===== config.mk =====
export PLATFORM = asap7
export DESIGN_NAME = mem_instr_sequencer_flat
export DESIGN_NICKNAME = d
export VERILOG_FILES = /design/src/rtl/cpu_ctrl_pkg.sv /design/src/rtl/mem_instr_sequencer_if.sv /design/src/rtl/mem_wait_counter.sv /design/src/rtl/mem_instr_sequencer.sv /design/src/flat_wrapper.sv
export SDC_FILE = /design/constraint.sdc
export NUM_CORES = 1
export LEC_CHECK = 0
export BUFFER_PORTS_ARGS = -buffer_cell BUFx2_ASAP7_75t_R
export CORE_MARGIN = 2
export CORE_UTILIZATION = 50
export CORNER = WC
export CTS_BUF_LIST = BUFx4_ASAP7_75t_R BUFx8_ASAP7_75t_R
export CTS_CLUSTER_SIZE = 24
export DETAILED_ROUTE_END_ITERATION = 16
export PLACE_DENSITY = 0.78
export SLEW_MARGIN = 5
export SYNTH_ARGS = -nofsm -noshare
export SYNTH_HDL_FRONTEND = slang
export SYNTH_SLANG_ARGS = --single-unit

===== constraint.sdc =====
# times in ps, capacitances in fF
create_clock -name clk -period 390 [get_ports clk]
set_clock_uncertainty 5 [all_clocks]
set_input_delay 19.5 -clock clk [delete_from_list [all_inputs] [get_ports clk]]
set_output_delay 19.5 -clock clk [all_outputs]
set_load 0.5 [all_outputs]

===== src/rtl/cpu_ctrl_pkg.sv =====
// Shared types for the single-bus CPU control sequencer: state codes
// (matching the step output), default opcode encodings, and the bundle
// of datapath strobes.
package cpu_ctrl_pkg;

  typedef enum logic [3:0] {
    IDLE = 4'd0,
    T0   = 4'd1,
    T1   = 4'd2,
    T2   = 4'd3,
    T3   = 4'd4,
    T4   = 4'd5,
    T5   = 4'd6,
    T6   = 4'd7,
    T7   = 4'd8
  } state_e;

  localparam logic [4:0] OP_LD  = 5'b00000;
  localparam logic [4:0] OP_LDI = 5'b00001;
  localparam logic [4:0] OP_ST  = 5'b00010;

  typedef struct packed {
    logic pc_out;
    logic mar_in;
    logic inc_pc;
    logic z_high_in;
    logic z_low_in;
    logic z_low_out;
    logic pc_in;
    logic read;
    logic mdr_in;
    logic mdr_out;
    logic ir_in;
    logic gra;
    logic grb;
    logic ba_out;
    logic y_in;
    logic c_out;
    logic r_in;
    logic r_out;
    logic ram_write_en;
  } ctrl_t;

endpackage


===== src/rtl/mem_instr_sequencer_if.sv =====
// Sequencer <-> decode/datapath bundle.
// master: sequencer side (takes run/stall/opcode, drives strobes and status).
// slave:  decode/datapath side.
interface mem_instr_sequencer_if #(
  parameter int OPC_W = 5
);
  logic             run;
  logic             stall;
  logic [OPC_W-1:0] opcode;
  logic PCout, MARin, IncPC, ZHighIn, ZLowIn, ZLowout, PCin, Read, MDRin;
  logic MDRout, IRin, Gra, Grb, BAout, Yin, Cout, R_in, Rout, RAM_write_en;
  logic [3:0]       step;
  logic             busy;
  logic             instr_done;
  logic             illegal_op;

  modport master (
    input  run, stall, opcode,
    output PCout, MARin, IncPC, ZHighIn, ZLowIn, ZLowout, PCin, Read, MDRin,
           MDRout, IRin, Gra, Grb, BAout, Yin, Cout, R_in, Rout, RAM_write_en,
           step, busy, instr_done, illegal_op
  );

  modport slave (
    output run, stall, opcode,
    input  PCout, MARin, IncPC, ZHighIn, ZLowIn, ZLowout, PCin, Read, MDRin,
           MDRout, IRin, Gra, Grb, BAout, Yin, Cout, R_in, Rout, RAM_write_en,
           step, busy, instr_done, illegal_op
  );
endinterface


===== src/rtl/mem_wait_counter.sv =====
// Memory wait-state counter. load clears to 0, inc advances by one,
// done flags that the final cycle of an access has been reached.
// Ports: clk, clr (sync reset), load, inc, done.
module mem_wait_counter #(
  parameter int WAIT_W   = 4,
  parameter int MEM_WAIT = 0
) (
  input  logic clk,
  input  logic clr,
  input  logic load,
  input  logic inc,
  output logic done
);

  logic [WAIT_W-1:0] cnt_q, cnt_d;

  always_comb begin
    cnt_d = cnt_q;
    if (load)     cnt_d = '0;
    else if (inc) cnt_d = cnt_q + 1'b1;
  end

  always_ff @(posedge clk) begin
    if (clr) cnt_q <= '0;
    else     cnt_q <= cnt_d;
  end

  assign done = (cnt_q == WAIT_W'(MEM_WAIT));

endmodule


===== src/rtl/mem_instr_sequencer.sv =====
// Hardwired T-step control generator for fetch + ld/ldi/st.
// Ports: clk, clr (sync active-high reset), bus (master modport: run,
// stall, opcode in; datapath strobes, step, busy, instr_done, illegal_op out).
module mem_instr_sequencer #(
  parameter int               OPC_W    = 5,
  parameter logic [OPC_W-1:0] OP_LD    = OPC_W'(cpu_ctrl_pkg::OP_LD),
  parameter logic [OPC_W-1:0] OP_LDI   = OPC_W'(cpu_ctrl_pkg::OP_LDI),
  parameter logic [OPC_W-1:0] OP_ST    = OPC_W'(cpu_ctrl_pkg::OP_ST),
  parameter int               MEM_WAIT = 0,
  parameter int               WAIT_W   = 4
) (
  input  logic                 clk,
  input  logic                 clr,
  mem_instr_sequencer_if.master bus
);
  import cpu_ctrl_pkg::*;

  state_e           state_q, state_d, fin_state;
  logic [OPC_W-1:0] opc_q, opc_d;
  logic             cnt_done, cnt_load, cnt_inc;
  logic             op_legal, is_ld, is_ldi;
  logic             done_c, illegal_c;
  ctrl_t            ctrl;

  assign op_legal  = (bus.opcode == OP_LD) || (bus.opcode == OP_LDI) || (bus.opcode == OP_ST);
  assign is_ld     = (opc_q == OP_LD);
  assign is_ldi    = (opc_q == OP_LDI);
  assign fin_state = bus.run ? T0 : IDLE;

  // Every state change restarts the count, so each wait state is entered at 0.
  assign cnt_load = (state_d != state_q);
  assign cnt_inc  = !bus.stall && (state_q == T1 || state_q == T6 || state_q == T7);

  mem_wait_counter #(
    .WAIT_W  (WAIT_W),
    .MEM_WAIT(MEM_WAIT)
  ) u_wait (
    .clk (clk),
    .clr (clr),
    .load(cnt_load),
    .inc (cnt_inc),
    .done(cnt_done)
  );

  always_comb begin
    state_d = state_q;
    opc_d   = opc_q;
    if (!bus.stall) begin
      unique case (state_q)
        IDLE: if (bus.run) state_d = T0;
        T0:   state_d = T1;
        T1:   if (cnt_done) state_d = T2;
        T2:   state_d = T3;
        T3: begin
          opc_d   = bus.opcode;
          state_d = op_legal ? T4 : fin_state;
        end
        T4:   state_d = T5;
        T5:   state_d = is_ldi ? fin_state : T6;
        T6:   if (!is_ld || cnt_done) state_d = T7;
        T7:   if (is_ld || cnt_done) state_d = fin_state;
        default: state_d = IDLE;
      endcase
    end
  end

  always_ff @(posedge clk) begin
    if (clr) begin
      state_q <= IDLE;
      opc_q   <= '0;
    end else begin
      state_q <= state_d;
      opc_q   <= opc_d;
    end
  end

  always_comb begin
    ctrl      = '0;
    done_c    = 1'b0;
    illegal_c = 1'b0;
    unique case (state_q)
      T0: begin
        ctrl.pc_out = 1'b1; ctrl.mar_in = 1'b1; ctrl.inc_pc = 1'b1;
        ctrl.z_high_in = 1'b1; ctrl.z_low_in = 1'b1;
      end
      T1: begin
        ctrl.read = 1'b1;
        if (cnt_done) begin
          ctrl.mdr_in = 1'b1; ctrl.z_low_out = 1'b1; ctrl.pc_in = 1'b1;
        end
      end
      T2: begin
        ctrl.mdr_out = 1'b1; ctrl.ir_in = 1'b1;
      end
      T3: begin
        if (op_legal) begin
          ctrl.grb = 1'b1; ctrl.ba_out = 1'b1; ctrl.y_in = 1'b1;
        end else begin
          illegal_c = 1'b1;
        end
      end
      T4: begin
        ctrl.c_out = 1'b1; ctrl.z_high_in = 1'b1; ctrl.z_low_in = 1'b1;
      end
      T5: begin
        ctrl.z_low_out = 1'b1;
        if (is_ldi) begin
          ctrl.gra = 1'b1; ctrl.r_in = 1'b1; done_c = 1'b1;
        end else begin
          ctrl.mar_in = 1'b1;
        end
      end
      T6: begin
        if (is_ld) begin
          ctrl.read   = 1'b1;
          ctrl.mdr_in = cnt_done;
        end else begin
          ctrl.gra = 1'b1; ctrl.r_out = 1'b1; ctrl.mdr_in = 1'b1;
        end
      end
      T7: begin
        if (is_ld) begin
          ctrl.mdr_out = 1'b1; ctrl.gra = 1'b1; ctrl.r_in = 1'b1; done_c = 1'b1;
        end else begin
          ctrl.ram_write_en = 1'b1;
          done_c            = cnt_done;
        end
      end
      default: ;
    endcase
    if (bus.stall || state_q == IDLE) begin
      ctrl      = '0;
      done_c    = 1'b0;
      illegal_c = 1'b0;
    end
  end

  assign bus.PCout        = ctrl.pc_out;
  assign bus.MARin        = ctrl.mar_in;
  assign bus.IncPC        = ctrl.inc_pc;
  assign bus.ZHighIn      = ctrl.z_high_in;
  assign bus.ZLowIn       = ctrl.z_low_in;
  assign bus.ZLowout      = ctrl.z_low_out;
  assign bus.PCin         = ctrl.pc_in;
  assign bus.Read         = ctrl.read;
  assign bus.MDRin        = ctrl.mdr_in;
  assign bus.MDRout       = ctrl.mdr_out;
  assign bus.IRin         = ctrl.ir_in;
  assign bus.Gra          = ctrl.gra;
  assign bus.Grb          = ctrl.grb;
  assign bus.BAout        = ctrl.ba_out;
  assign bus.Yin          = ctrl.y_in;
  assign bus.Cout         = ctrl.c_out;
  assign bus.R_in         = ctrl.r_in;
  assign bus.Rout         = ctrl.r_out;
  assign bus.RAM_write_en = ctrl.ram_write_en;
  assign bus.step         = state_q;
  assign bus.busy         = (state_q != IDLE);
  assign bus.instr_done   = done_c;
  assign bus.illegal_op   = illegal_c;

endmodule


===== src/flat_wrapper.sv =====
// flat-port wrapper written by rule: the top's interface ports become plain ports
module mem_instr_sequencer_flat import cpu_ctrl_pkg::*;
#(
  parameter int               OPC_W    = 5,
  parameter logic [OPC_W-1:0] OP_LD    = OPC_W'(cpu_ctrl_pkg::OP_LD),
  parameter logic [OPC_W-1:0] OP_LDI   = OPC_W'(cpu_ctrl_pkg::OP_LDI),
  parameter logic [OPC_W-1:0] OP_ST    = OPC_W'(cpu_ctrl_pkg::OP_ST),
  parameter int               MEM_WAIT = 0,
  parameter int               WAIT_W   = 4
)
  (clk, clr, bus_run, bus_stall, bus_opcode, bus_PCout, bus_MARin, bus_IncPC, bus_ZHighIn, bus_ZLowIn, bus_ZLowout, bus_PCin, bus_Read, bus_MDRin, bus_MDRout, bus_IRin, bus_Gra, bus_Grb, bus_BAout, bus_Yin, bus_Cout, bus_R_in, bus_Rout, bus_RAM_write_en, bus_step, bus_busy, bus_instr_done, bus_illegal_op);
  mem_instr_sequencer_if #(.OPC_W(OPC_W)) bus_i ();
  input  logic clk;
  input  logic clr;
  input wire logic [$bits(bus_i.run)-1:0] bus_run;
  input wire logic [$bits(bus_i.stall)-1:0] bus_stall;
  input wire logic [$bits(bus_i.opcode)-1:0] bus_opcode;
  output wire logic [$bits(bus_i.PCout)-1:0] bus_PCout;
  output wire logic [$bits(bus_i.MARin)-1:0] bus_MARin;
  output wire logic [$bits(bus_i.IncPC)-1:0] bus_IncPC;
  output wire logic [$bits(bus_i.ZHighIn)-1:0] bus_ZHighIn;
  output wire logic [$bits(bus_i.ZLowIn)-1:0] bus_ZLowIn;
  output wire logic [$bits(bus_i.ZLowout)-1:0] bus_ZLowout;
  output wire logic [$bits(bus_i.PCin)-1:0] bus_PCin;
  output wire logic [$bits(bus_i.Read)-1:0] bus_Read;
  output wire logic [$bits(bus_i.MDRin)-1:0] bus_MDRin;
  output wire logic [$bits(bus_i.MDRout)-1:0] bus_MDRout;
  output wire logic [$bits(bus_i.IRin)-1:0] bus_IRin;
  output wire logic [$bits(bus_i.Gra)-1:0] bus_Gra;
  output wire logic [$bits(bus_i.Grb)-1:0] bus_Grb;
  output wire logic [$bits(bus_i.BAout)-1:0] bus_BAout;
  output wire logic [$bits(bus_i.Yin)-1:0] bus_Yin;
  output wire logic [$bits(bus_i.Cout)-1:0] bus_Cout;
  output wire logic [$bits(bus_i.R_in)-1:0] bus_R_in;
  output wire logic [$bits(bus_i.Rout)-1:0] bus_Rout;
  output wire logic [$bits(bus_i.RAM_write_en)-1:0] bus_RAM_write_en;
  output wire logic [$bits(bus_i.step)-1:0] bus_step;
  output wire logic [$bits(bus_i.busy)-1:0] bus_busy;
  output wire logic [$bits(bus_i.instr_done)-1:0] bus_instr_done;
  output wire logic [$bits(bus_i.illegal_op)-1:0] bus_illegal_op;
  assign bus_i.run = bus_run;
  assign bus_i.stall = bus_stall;
  assign bus_i.opcode = bus_opcode;
  assign bus_PCout = bus_i.PCout;
  assign bus_MARin = bus_i.MARin;
  assign bus_IncPC = bus_i.IncPC;
  assign bus_ZHighIn = bus_i.ZHighIn;
  assign bus_ZLowIn = bus_i.ZLowIn;
  assign bus_ZLowout = bus_i.ZLowout;
  assign bus_PCin = bus_i.PCin;
  assign bus_Read = bus_i.Read;
  assign bus_MDRin = bus_i.MDRin;
  assign bus_MDRout = bus_i.MDRout;
  assign bus_IRin = bus_i.IRin;
  assign bus_Gra = bus_i.Gra;
  assign bus_Grb = bus_i.Grb;
  assign bus_BAout = bus_i.BAout;
  assign bus_Yin = bus_i.Yin;
  assign bus_Cout = bus_i.Cout;
  assign bus_R_in = bus_i.R_in;
  assign bus_Rout = bus_i.Rout;
  assign bus_RAM_write_en = bus_i.RAM_write_en;
  assign bus_step = bus_i.step;
  assign bus_busy = bus_i.busy;
  assign bus_instr_done = bus_i.instr_done;
  assign bus_illegal_op = bus_i.illegal_op;
  mem_instr_sequencer #(.OPC_W(OPC_W), .OP_LD(OP_LD), .OP_LDI(OP_LDI), .OP_ST(OP_ST), .MEM_WAIT(MEM_WAIT), .WAIT_W(WAIT_W)) u_core (.clk(clk), .clr(clr), .bus(bus_i));
endmodule

==> summary.txt, run 1 <==
Status
  – Status: finished, violations left
  – Failing checks: negative setup slack

Clocking
  – Clk sinks: 13
  – Htree depth: 1
  – Root Driver: BUFx4
  – Longest Clk Path Bufs: 2
  – Clock Latency Late Sink: 72 ps
  – CTS tree: done
  – Clock transition at path regs: 29 ps
  – CTS Buf Count: 3

Logic synthesis
  – Unique cell type count in the Yosys netlist: 31
  – Dominant synthesized flop cell: DFFHQNx1
  – Post-Synthesis Net Count: 159
  – Area leader, netlist: DFFHQNx1
  – Ys Warns: 1
  – Synth area leaders: DFFHQNx1, BUFx2, OA211x2, AND2x2, NAND2x1
  – Synth Instances: 150
  – Mean area per synthesized cell: 0.115 sq um
  – Post-synth ARST share: 0
  – Share of the synthesized area in the top cell type: 0.220
  – Synth Register Bits: 13
  – Post-Syn Area: 17.3 sq um
  – Register area share after synthesis: 0.220

Floorplan
  – Row cnt: 21
  – Core area: 32.8 sq um
  – Die extent in x: 9.88 microns
  – Die ar.: 97.5 sq um
  – I/O pins: 35
  – Initial Util: 0.527
  – Chip height: 9.88 microns

Timing
  – Fin. Hold Viols: 0
  – Final setup vio count: 22
  – Slew @ Worst Pin: 69.5 ps
  – Post-layout min period: 437 ps
  – RSZ-0062 raised after global routing: true
  – Hold WS: 17.4 ps
  – Fmax: 2.29 GHz
  – Tcrit/Tclk final: 1.12
  – Max_slew headroom: 0.783
  – Slack of the critical path: -47.5 ps
  – Slew Viols, Final: 0

GRT
  – Pin count of the biggest net entering global routing: 11
  – First-pass GRT wire length: 851 microns
  – Gr usage total: 0.0664
  – Number of global-route vias before repair: 1773
  – GRT overflow: 0

Critical path
  – Start-to-end type of the worst setup path: flip-flop to output pin
  – Worst EP arrival: 413 ps
  – Critical path endpoint category: output pin
  – CP cell instances: BUFx3, OR3x2, BUFx6f, NOR2x2, BUFx6f, AND2x2, BUFx3
  – Slowest cell on crit path: DFFHQNx1
  – Worst-path maximum fanout: 7
  – Type of element launching the critical path: flip-flop
  – Slowest Stage Delay on Critical Path: 101 ps
  – Crit path required time: 366 ps

Job
  – MaxCap Viol Count: 0

Power and ir drop
  – Leakage: 0.467 uW
  – Max VDD drop: 2.49 mV
  – Pwr dens: 3700 mW/mm^2

Placed design
  – GPL Wtd Cong: 0.538
  – PortBufs: 34
  – DP Wirelength: 390 microns
  – Placed instance area: 23.1 sq um

Detailed routing
  – Routed vias: 1882
  – Initial drt markers: 27
  – Drt pass-1 iters: 2
  – Routed wire per std cell: 2.07 microns
  – Avg Vias per Cell: 6.58
  – Antenna viol nets, final: 0
  – DRC viols: 0
  – Final WL: 591 microns

Finish
  – Most frequent cells in the layout: BUFx2, BUFx3, BUFx6f, DFFHQNx1, INVx1
  – N_diodes: 0
  – FILL cells: 126
  – Finished Cell Area: 27.2 sq um
  – Most common cell after layout, fill and taps aside: BUFx2
  – Nets@finish: 254
  – FF+latch area: 3.79 sq um
  – Multi-input gate area: 11.7 sq um
  – Share of cells above drive strength 1: 0.697
  – Synth-to-Final Area Change: 57.5%

Min path
  – Hold WC Path Type: input pin to flip-flop
[critical path, delay by kind of cell (launching register included)]
kind | cells | cell delay (ps)
buffers and inverters | 4 | 133
flip-flops | 1 | 101
AND/OR/NAND/NOR | 3 | 106
[final cells by class]
cell class | count | area share
tap | 42 | 0.0450
timing repair buffer | 108 | 0.343
clock inverter | 1 | 0.00214
inverter | 15 | 0.0279
multi-input combinational | 104 | 0.431
sequential | 13 | 0.139
clock buffer | 3 | 0.0113
[power breakdown]
| part | switching, uW | total (uW) | internal [uW] |
|---|---|---|---|
| Clock | 11.4 | 22.7 | 11.3 |
| Combinational | 19.6 | 44.3 | 24.3 |
| Sequential | 0.760 | 33.6 | 32.8 |
[synthesized netlist by cell type, types with 6 or more instances]
master / count
INVx1: 12
AND3x1: 7
OR4x1: 6
DFFHQNx1: 13
OR2x2: 6
BUFx2: 15
OA211x2: 9
AO21x1: 7
NAND2x1: 10
AND2x2: 11
[logic make-up after synthesis]
| logic type | synth area share |
|---|---|
| and+or+nand+nor | 0.396 |
| buffers and inverters | 0.132 |
| AOI/OAI and AO/OA | 0.206 |
| DFF | 0.220 |
| xor gates and xnor gates | 0.0465 |
[per-layer routing]
layer	routed length [microns]	global-route usage
M7	0	0
M6	0	0
M5	13	0.0158
M4	72	0.0307
M3	318	0.151
M2	186	0.121
[state kept, by name (all words and copies together) (netlist names)]
name                 count
u_core.opc_q             5
u_core.u_wait.cnt_q      4
u_core.bus.step          4
[final timing paths]
check | startpoint | end | slack, ps | depth (start not counted)
setup / recovery | u_core.bus.step[3]$_SDFF_PP0_ | bus_RAM_write_en | -47 | 7
hold / removal | bus_run | u_core.bus.step[0]$_SDFF_PP0_ | 17 | 4
setup reg to reg | u_core.bus.step[3]$_SDFF_PP0_ | u_core.u_wait.cnt_q[2]$_SDFFE_PP0P_ | -40 | 7
hold reg to reg | u_core.u_wait.cnt_q[2]$_SDFFE_PP0P_ | u_core.u_wait.cnt_q[2]$_SDFFE_PP0P_ | 143 | 3
[timing repair]
action,in CTS,in global routing
endpoints found under the hold margin,5,0
setup buffers,15,8
gates resized for setup,36,19
endpoints found under the setup margin,23,24
hold buffers,5,0
pin swaps,19,16
[stage by stage]
stage          std cells  setup TNS (ps)   util  total power [uW]  worst slack [ps]
5_1_grt              286            -785  0.830               103             -56.2
3_3_place_gp         255            -125  0.704              68.5             -27.1
4_1_cts              278            -356  0.794              95.6             -37.9
2_1_floorplan        150            -124      -              57.7             -31.1
3_5_place_dp         255            -159  0.704              68.8             -33.5
6_report             286            -571  0.830               101             -47.5
No activity file was read; power rests on OpenSTA's default activity.
==> run 2: changes to the inputs <==
--- a/config.mk
+++ b/config.mk
@@ -6,13 +6,16 @@
 export NUM_CORES = 1
 export LEC_CHECK = 0
 export BUFFER_PORTS_ARGS = -buffer_cell BUFx2_ASAP7_75t_R
+export CELL_PAD_IN_SITES_DETAIL_PLACEMENT = 0
+export CELL_PAD_IN_SITES_GLOBAL_PLACEMENT = 1
 export CORE_MARGIN = 2
-export CORE_UTILIZATION = 50
+export CORE_UTILIZATION = 38
 export CORNER = WC
 export CTS_BUF_LIST = BUFx4_ASAP7_75t_R BUFx8_ASAP7_75t_R
 export CTS_CLUSTER_SIZE = 24
 export DETAILED_ROUTE_END_ITERATION = 16
 export PLACE_DENSITY = 0.78
+export SKIP_LAST_GASP = 1
 export SLEW_MARGIN = 5
 export SYNTH_ARGS = -nofsm -noshare
 export SYNTH_HDL_FRONTEND = slang
==> summary.txt, run 2 (same netlist as run 1, synthesis figures left out) <==
Clocking
  – CTS Buf Count: 3
  – CTS tree: done
  – Longest Clk Path Bufs: 2
  – Clock transition at path regs: 26 ps
  – Clk sinks: 13
  – Clock Latency Late Sink: 70 ps
  – Htree depth: 1
  – Root Driver: BUFx4

Finish
  – Nets@finish: 254
  – FILL cells: 212
  – Biggest register: u_core.opc_q
  – Share of cells above drive strength 1: 0.693
  – Max FFs per register: 5
  – Most common cell after layout, fill and taps aside: BUFx2
  – Synth-to-Final Area Change: 59.1%
  – Most frequent cells in the layout: BUFx2, BUFx3, BUFx6f, DFFHQNx1, INVx1
  – N_diodes: 0

Critical path
  – Start-to-end type of the worst setup path: flip-flop to output pin
  – Reg2Reg Depth: 9
  – Worst-path maximum fanout: 3
  – Worst EP arrival: 416 ps
  – Type of element launching the critical path: flip-flop
  – Critical path endpoint category: output pin
  – Crit path required time: 366 ps

Status
  – Failing checks: negative setup slack
  – Status: finished, violations left

Min path
  – Hold WC Path Type: input pin to flip-flop
  – Hold path depth: 3

Power and ir drop
  – Pint: 71.9 uW
  – Max VDD drop: 1.22 mV
  – Leakage: 0.464 uW
  – Logic pwr share: 0.431
  – Pwr dens: 3690 mW/mm^2
  – Flop pwr share: 0.331
  – P_sw: 29.0 uW
  – Clock power frac: 0.238
  – Switching Fraction: 0.286
  – Tot Pwr: 101 uW

Timing
  – Slew Viols, Final: 0
  – Final setup vio count: 24
  – Slack of the critical path: -50.5 ps
  – Fin. Hold Viols: 0
  – Hold WS: 13.1 ps
  – Tcrit/Tclk final: 1.13
  – Fmax: 2.27 GHz
  – Post-layout min period: 441 ps
  – Max_slew headroom: 0.689
  – Slew @ Worst Pin: 99.6 ps
  – RSZ-0062 raised after global routing: true

Floorplan
  – Row cnt: 24
  – Die ar.: 115 sq um
  – Initial Util: 0.401
  – Core area: 43.0 sq um
  – Die extent in x: 10.7 microns
  – Chip height: 10.7 microns
  – I/O pins: 35

Detailed routing
  – Avg Vias per Cell: 5.93
  – Antenna viol nets, final: 0
  – Drt pass-1 iters: 3
  – Final WL: 501 microns
  – Initial drt markers: 5
  – Routed wire per std cell: 1.72 microns
  – DR WL M3: 258 microns
  – M2 WL: 175 microns
  – DRC viols: 0
  – Routed vias: 1732
  – M4 routed WL: 50 microns

Placed design
  – GPL Wtd Cong: 0.520
  – DP Wirelength: 398 microns
  – PortBufs: 34
  – Pre-CTS setup slack: -38.0 ps

GRT
  – First-pass GRT wire length: 787 microns
  – Number of global-route vias before repair: 1676
  – GRT overflow: 0
  – Pin count of the biggest net entering global routing: 11
  – Gr usage total: 0.0528

Job
  – MaxCap Viol Count: 0
## run 2: worst max-delay path, stage by stage (launching register included)
cell	delay (ps)
DFFHQNx1	89
BUFx6f	35
BUFx6f	24
NAND2x2	12
OR3x2	60
BUFx6f	31
NOR2x2	16
BUFx6f	27
AO21x1	27
BUFx3	25
## run 2: repair_timing
item / 4_1_cts / 5_1_grt
endpoints found under the hold margin: 5 / 0
resized for setup: 35 / 10
setup buffers: 18 / 5
hold buffers: 5 / 0
pin swaps: 18 / 9
endpoints found under the setup margin: 23 / 27
cloned: 0 / 0
## run 2: path summary, 6_finish.rpt
check | startpoint | to | slack, ps
max reg2reg | u_core.bus.step[0]$_SDFF_PP0_ | u_core.u_wait.cnt_q[3]$_SDFFE_PP0P_ | -46
max | u_core.bus.step[0]$_SDFF_PP0_ | bus_MDRout | -51
min | clr | u_core.bus.step[2]$_SDFF_PP0_ | 13
min reg2reg | u_core.u_wait.cnt_q[2]$_SDFFE_PP0P_ | u_core.u_wait.cnt_q[2]$_SDFFE_PP0P_ | 142
## run 2: power groups by stage
stage	sequential, uW	combinational [uW]	clock [uW]
CTS	33.6	40.8	24.4
detailed placement	35.0	34.3	0
finish	33.6	43.7	24.1
floorplan	35.0	22.7	0
global placement	34.9	34.1	0
global route	33.6	45.5	25.8
## run 2: cell type report
cell class | instances | area, sq um | share of cell area
repair buffers | 108 | 9.20 | 0.335
well taps | 48 | 1.40 | 0.0510
multi-input cells | 104 | 11.9 | 0.433
inverters | 15 | 0.773 | 0.0281
flip-flops and latches | 13 | 3.79 | 0.138
clock buffers | 4 | 0.408 | 0.0149
## run 2: routing by layer
| metal | vias to the layer above | GRT usage | part of all wire |
|---|---|---|---|
| M7 | - | 0 | 0 |
| M1 | 706 | - | - |
| M4 | 21 | 0.0182 | 0.10 |
| M6 | 0 | 0 | 0 |
| M2 | 884 | 0.106 | 0.35 |
| M5 | 0 | 0.0125 | 0.034 |
| M3 | 121 | 0.117 | 0.51 |
## run 2: stage by stage
step,utilization,instances,area [sq um],setup TNS [ps]
finish,0.638,292,27.5,-653
global route,0.638,292,27.5,-907
CTS,0.619,287,26.6,-570
detailed placement,0.542,261,23.3,-223
global placement,0.542,261,23.3,-174
floorplan,-,150,17.3,-124
==> run 3: changes to the inputs <==
==> constraint.sdc (replaced) <==
# times in ps, capacitances in fF
create_clock -name clk -period 400 [get_ports clk]
set_clock_uncertainty 5 [all_clocks]
set_input_delay 20 -clock clk [delete_from_list [all_inputs] [get_ports clk]]
set_output_delay 20 -clock clk [all_outputs]
set_load 0.5 [all_outputs]
==> summary.txt, run 3 (same netlist as run 1, synthesis figures left out) <==
Detailed routing
  – Avg Vias per Cell: 5.98
  – Initial drt markers: 29
  – DRC viols: 0
  – M2 WL: 172 microns
  – Routed vias: 1673
  – Antenna viol nets, final: 0
  – Routed wire per std cell: 1.71 microns
  – Final WL: 479 microns
  – M4 routed WL: 40 microns
  – Drt pass-1 iters: 4
  – DR WL M3: 249 microns

Timing
  – RSZ-0062 raised after global routing: true
  – Hold WS: 17.3 ps
  – Slew Viols, Final: 0
  – Tcrit/Tclk final: 1.07
  – Slack of the critical path: -27.1 ps
  – Post-Route Setup TNS: -189 ps
  – Fin. Hold Viols: 0
  – Slew @ Worst Pin: 109 ps
  – Max_slew headroom: 0.660
  – Fmax: 2.34 GHz
  – Final setup vio count: 13
  – Post-layout min period: 427 ps

Clocking
  – Root Driver: BUFx4
  – CTS Buf Count: 3
  – Clock Latency Late Sink: 69 ps
  – Htree depth: 1
  – CTS tree: done
  – Clock transition at path regs: 26 ps
  – Longest Clk Path Bufs: 2
  – Clk sinks: 13

Finish
  – Most common cell after layout, fill and taps aside: BUFx2
  – Biggest register: u_core.opc_q
  – N_diodes: 0
  – Nets@finish: 242
  – Most frequent cells in the layout: BUFx2, DFFHQNx1, INVx1, BUFx3
  – Share of cells above drive strength 1: 0.672
  – Max FFs per register: 5
  – Final Util: 0.601
  – Finished Cell Area: 25.9 sq um
  – Synth-to-Final Area Change: 49.7%

Floorplan
  – Row cnt: 24
  – Die ar.: 115 sq um
  – Chip height: 10.7 microns
  – Die extent in x: 10.7 microns
  – I/O pins: 35
  – Core area: 43.0 sq um
  – Initial Util: 0.401

Min path
  – Hold path depth: 4
  – Hold WC Path Type: input pin to flip-flop

Critical path
  – Reg2Reg Depth: 7
  – Worst-path maximum fanout: 7
  – Type of element launching the critical path: flip-flop
  – Crit path required time: 445 ps
  – Start-to-end type of the worst setup path: flip-flop to flip-flop
  – Critical path endpoint category: flip-flop
  – Worst EP arrival: 472 ps

GRT
  – Gr usage total: 0.0509
  – GRT overflow: 0
  – Number of global-route vias before repair: 1682
  – Pin count of the biggest net entering global routing: 11
  – First-pass GRT wire length: 766 microns

Placed design
  – Placed instance area: 23.1 sq um
  – DP Wirelength: 399 microns
  – PortBufs: 34
  – GPL Wtd Cong: 0.534

Power and ir drop
  – P_sw: 27.4 uW
  – Pint: 67.2 uW
  – Max VDD drop: 0.944 mV
  – Switching Fraction: 0.288
  – Clock power frac: 0.248
  – Flop pwr share: 0.345
  – Tot Pwr: 95.0 uW
  – Leakage: 0.420 uW
  – Pwr dens: 3670 mW/mm^2
  – Logic pwr share: 0.407

Job
  – MaxCap Viol Count: 0

Status
  – Status: finished, violations left
  – Failing checks: negative setup slack
==> run 3: metrics by stage <==
stage / setup WS (ps) / cells
global route: -37.1 / 280
CTS: -26.9 / 279
detailed placement: -28.9 / 259
finish: -27.1 / 280
global placement: -23.6 / 259
floorplan: -21.1 / 150
==> run 3: critical path, cell delays in order (launching register included) <==
cell and delay, ps:
DFFHQNx1 87, BUFx6f 42, BUFx2 33, OR4x1 69
NOR2x2 22, OR4x1 31, AND5x2 64, AND4x2 52
==> run 3: layout make-up <==
type | instances | area, sq um
fillers | 240 | 17.2
multi-input cells | 104 | 11.7
repair buffers | 96 | 7.83
flip-flops and latches | 13 | 3.79
well taps | 48 | 1.40
inverters | 15 | 0.758
clock buffers | 4 | 0.408
==> run 3: path summary, 6_finish.rpt <==
path / from / slack [ps] / end
hold / removal: bus_run / 17 / u_core.bus.step[0]$_SDFF_PP0_
setup reg to reg: u_core.bus.step[2]$_SDFF_PP0_ / -27 / u_core.u_wait.cnt_q[2]$_SDFFE_PP0P_
hold reg to reg: u_core.opc_q[0]$_SDFFE_PP0P_ / 133 / u_core.opc_q[0]$_SDFFE_PP0P_
setup / recovery: u_core.bus.step[2]$_SDFF_PP0_ / -27 / u_core.u_wait.cnt_q[2]$_SDFFE_PP0P_
==> run 3: power by group through the flow <==
stage | logic (uW) | registers (uW) | clock network, uW
detailed placement | 33.5 | 34.1 | 0
global placement | 33.1 | 34.1 | 0
CTS | 37.5 | 32.7 | 23.9
global route | 40.4 | 32.8 | 24.7
floorplan | 22.1 | 34.1 | 0
finish | 38.7 | 32.8 | 23.5
==> run 3: metal layers <==
metal  up-vias  global-route usage  part of all wire
M7           -                   0                 0
M6           0                   0                 0
M5           0              0.0110             0.038
M4          23              0.0157             0.084
M3          83               0.115              0.52
M2         885               0.101              0.36
M1         682                   -                 -
==> run 3: what timing repair did <==
item	4_1_cts	5_1_grt
setup endpoints to repair	23	25
gates resized for setup	19	9
setup buffers	12	3
pin swaps	9	9
hold endpoints to repair	5	0
hold buffers	5	0
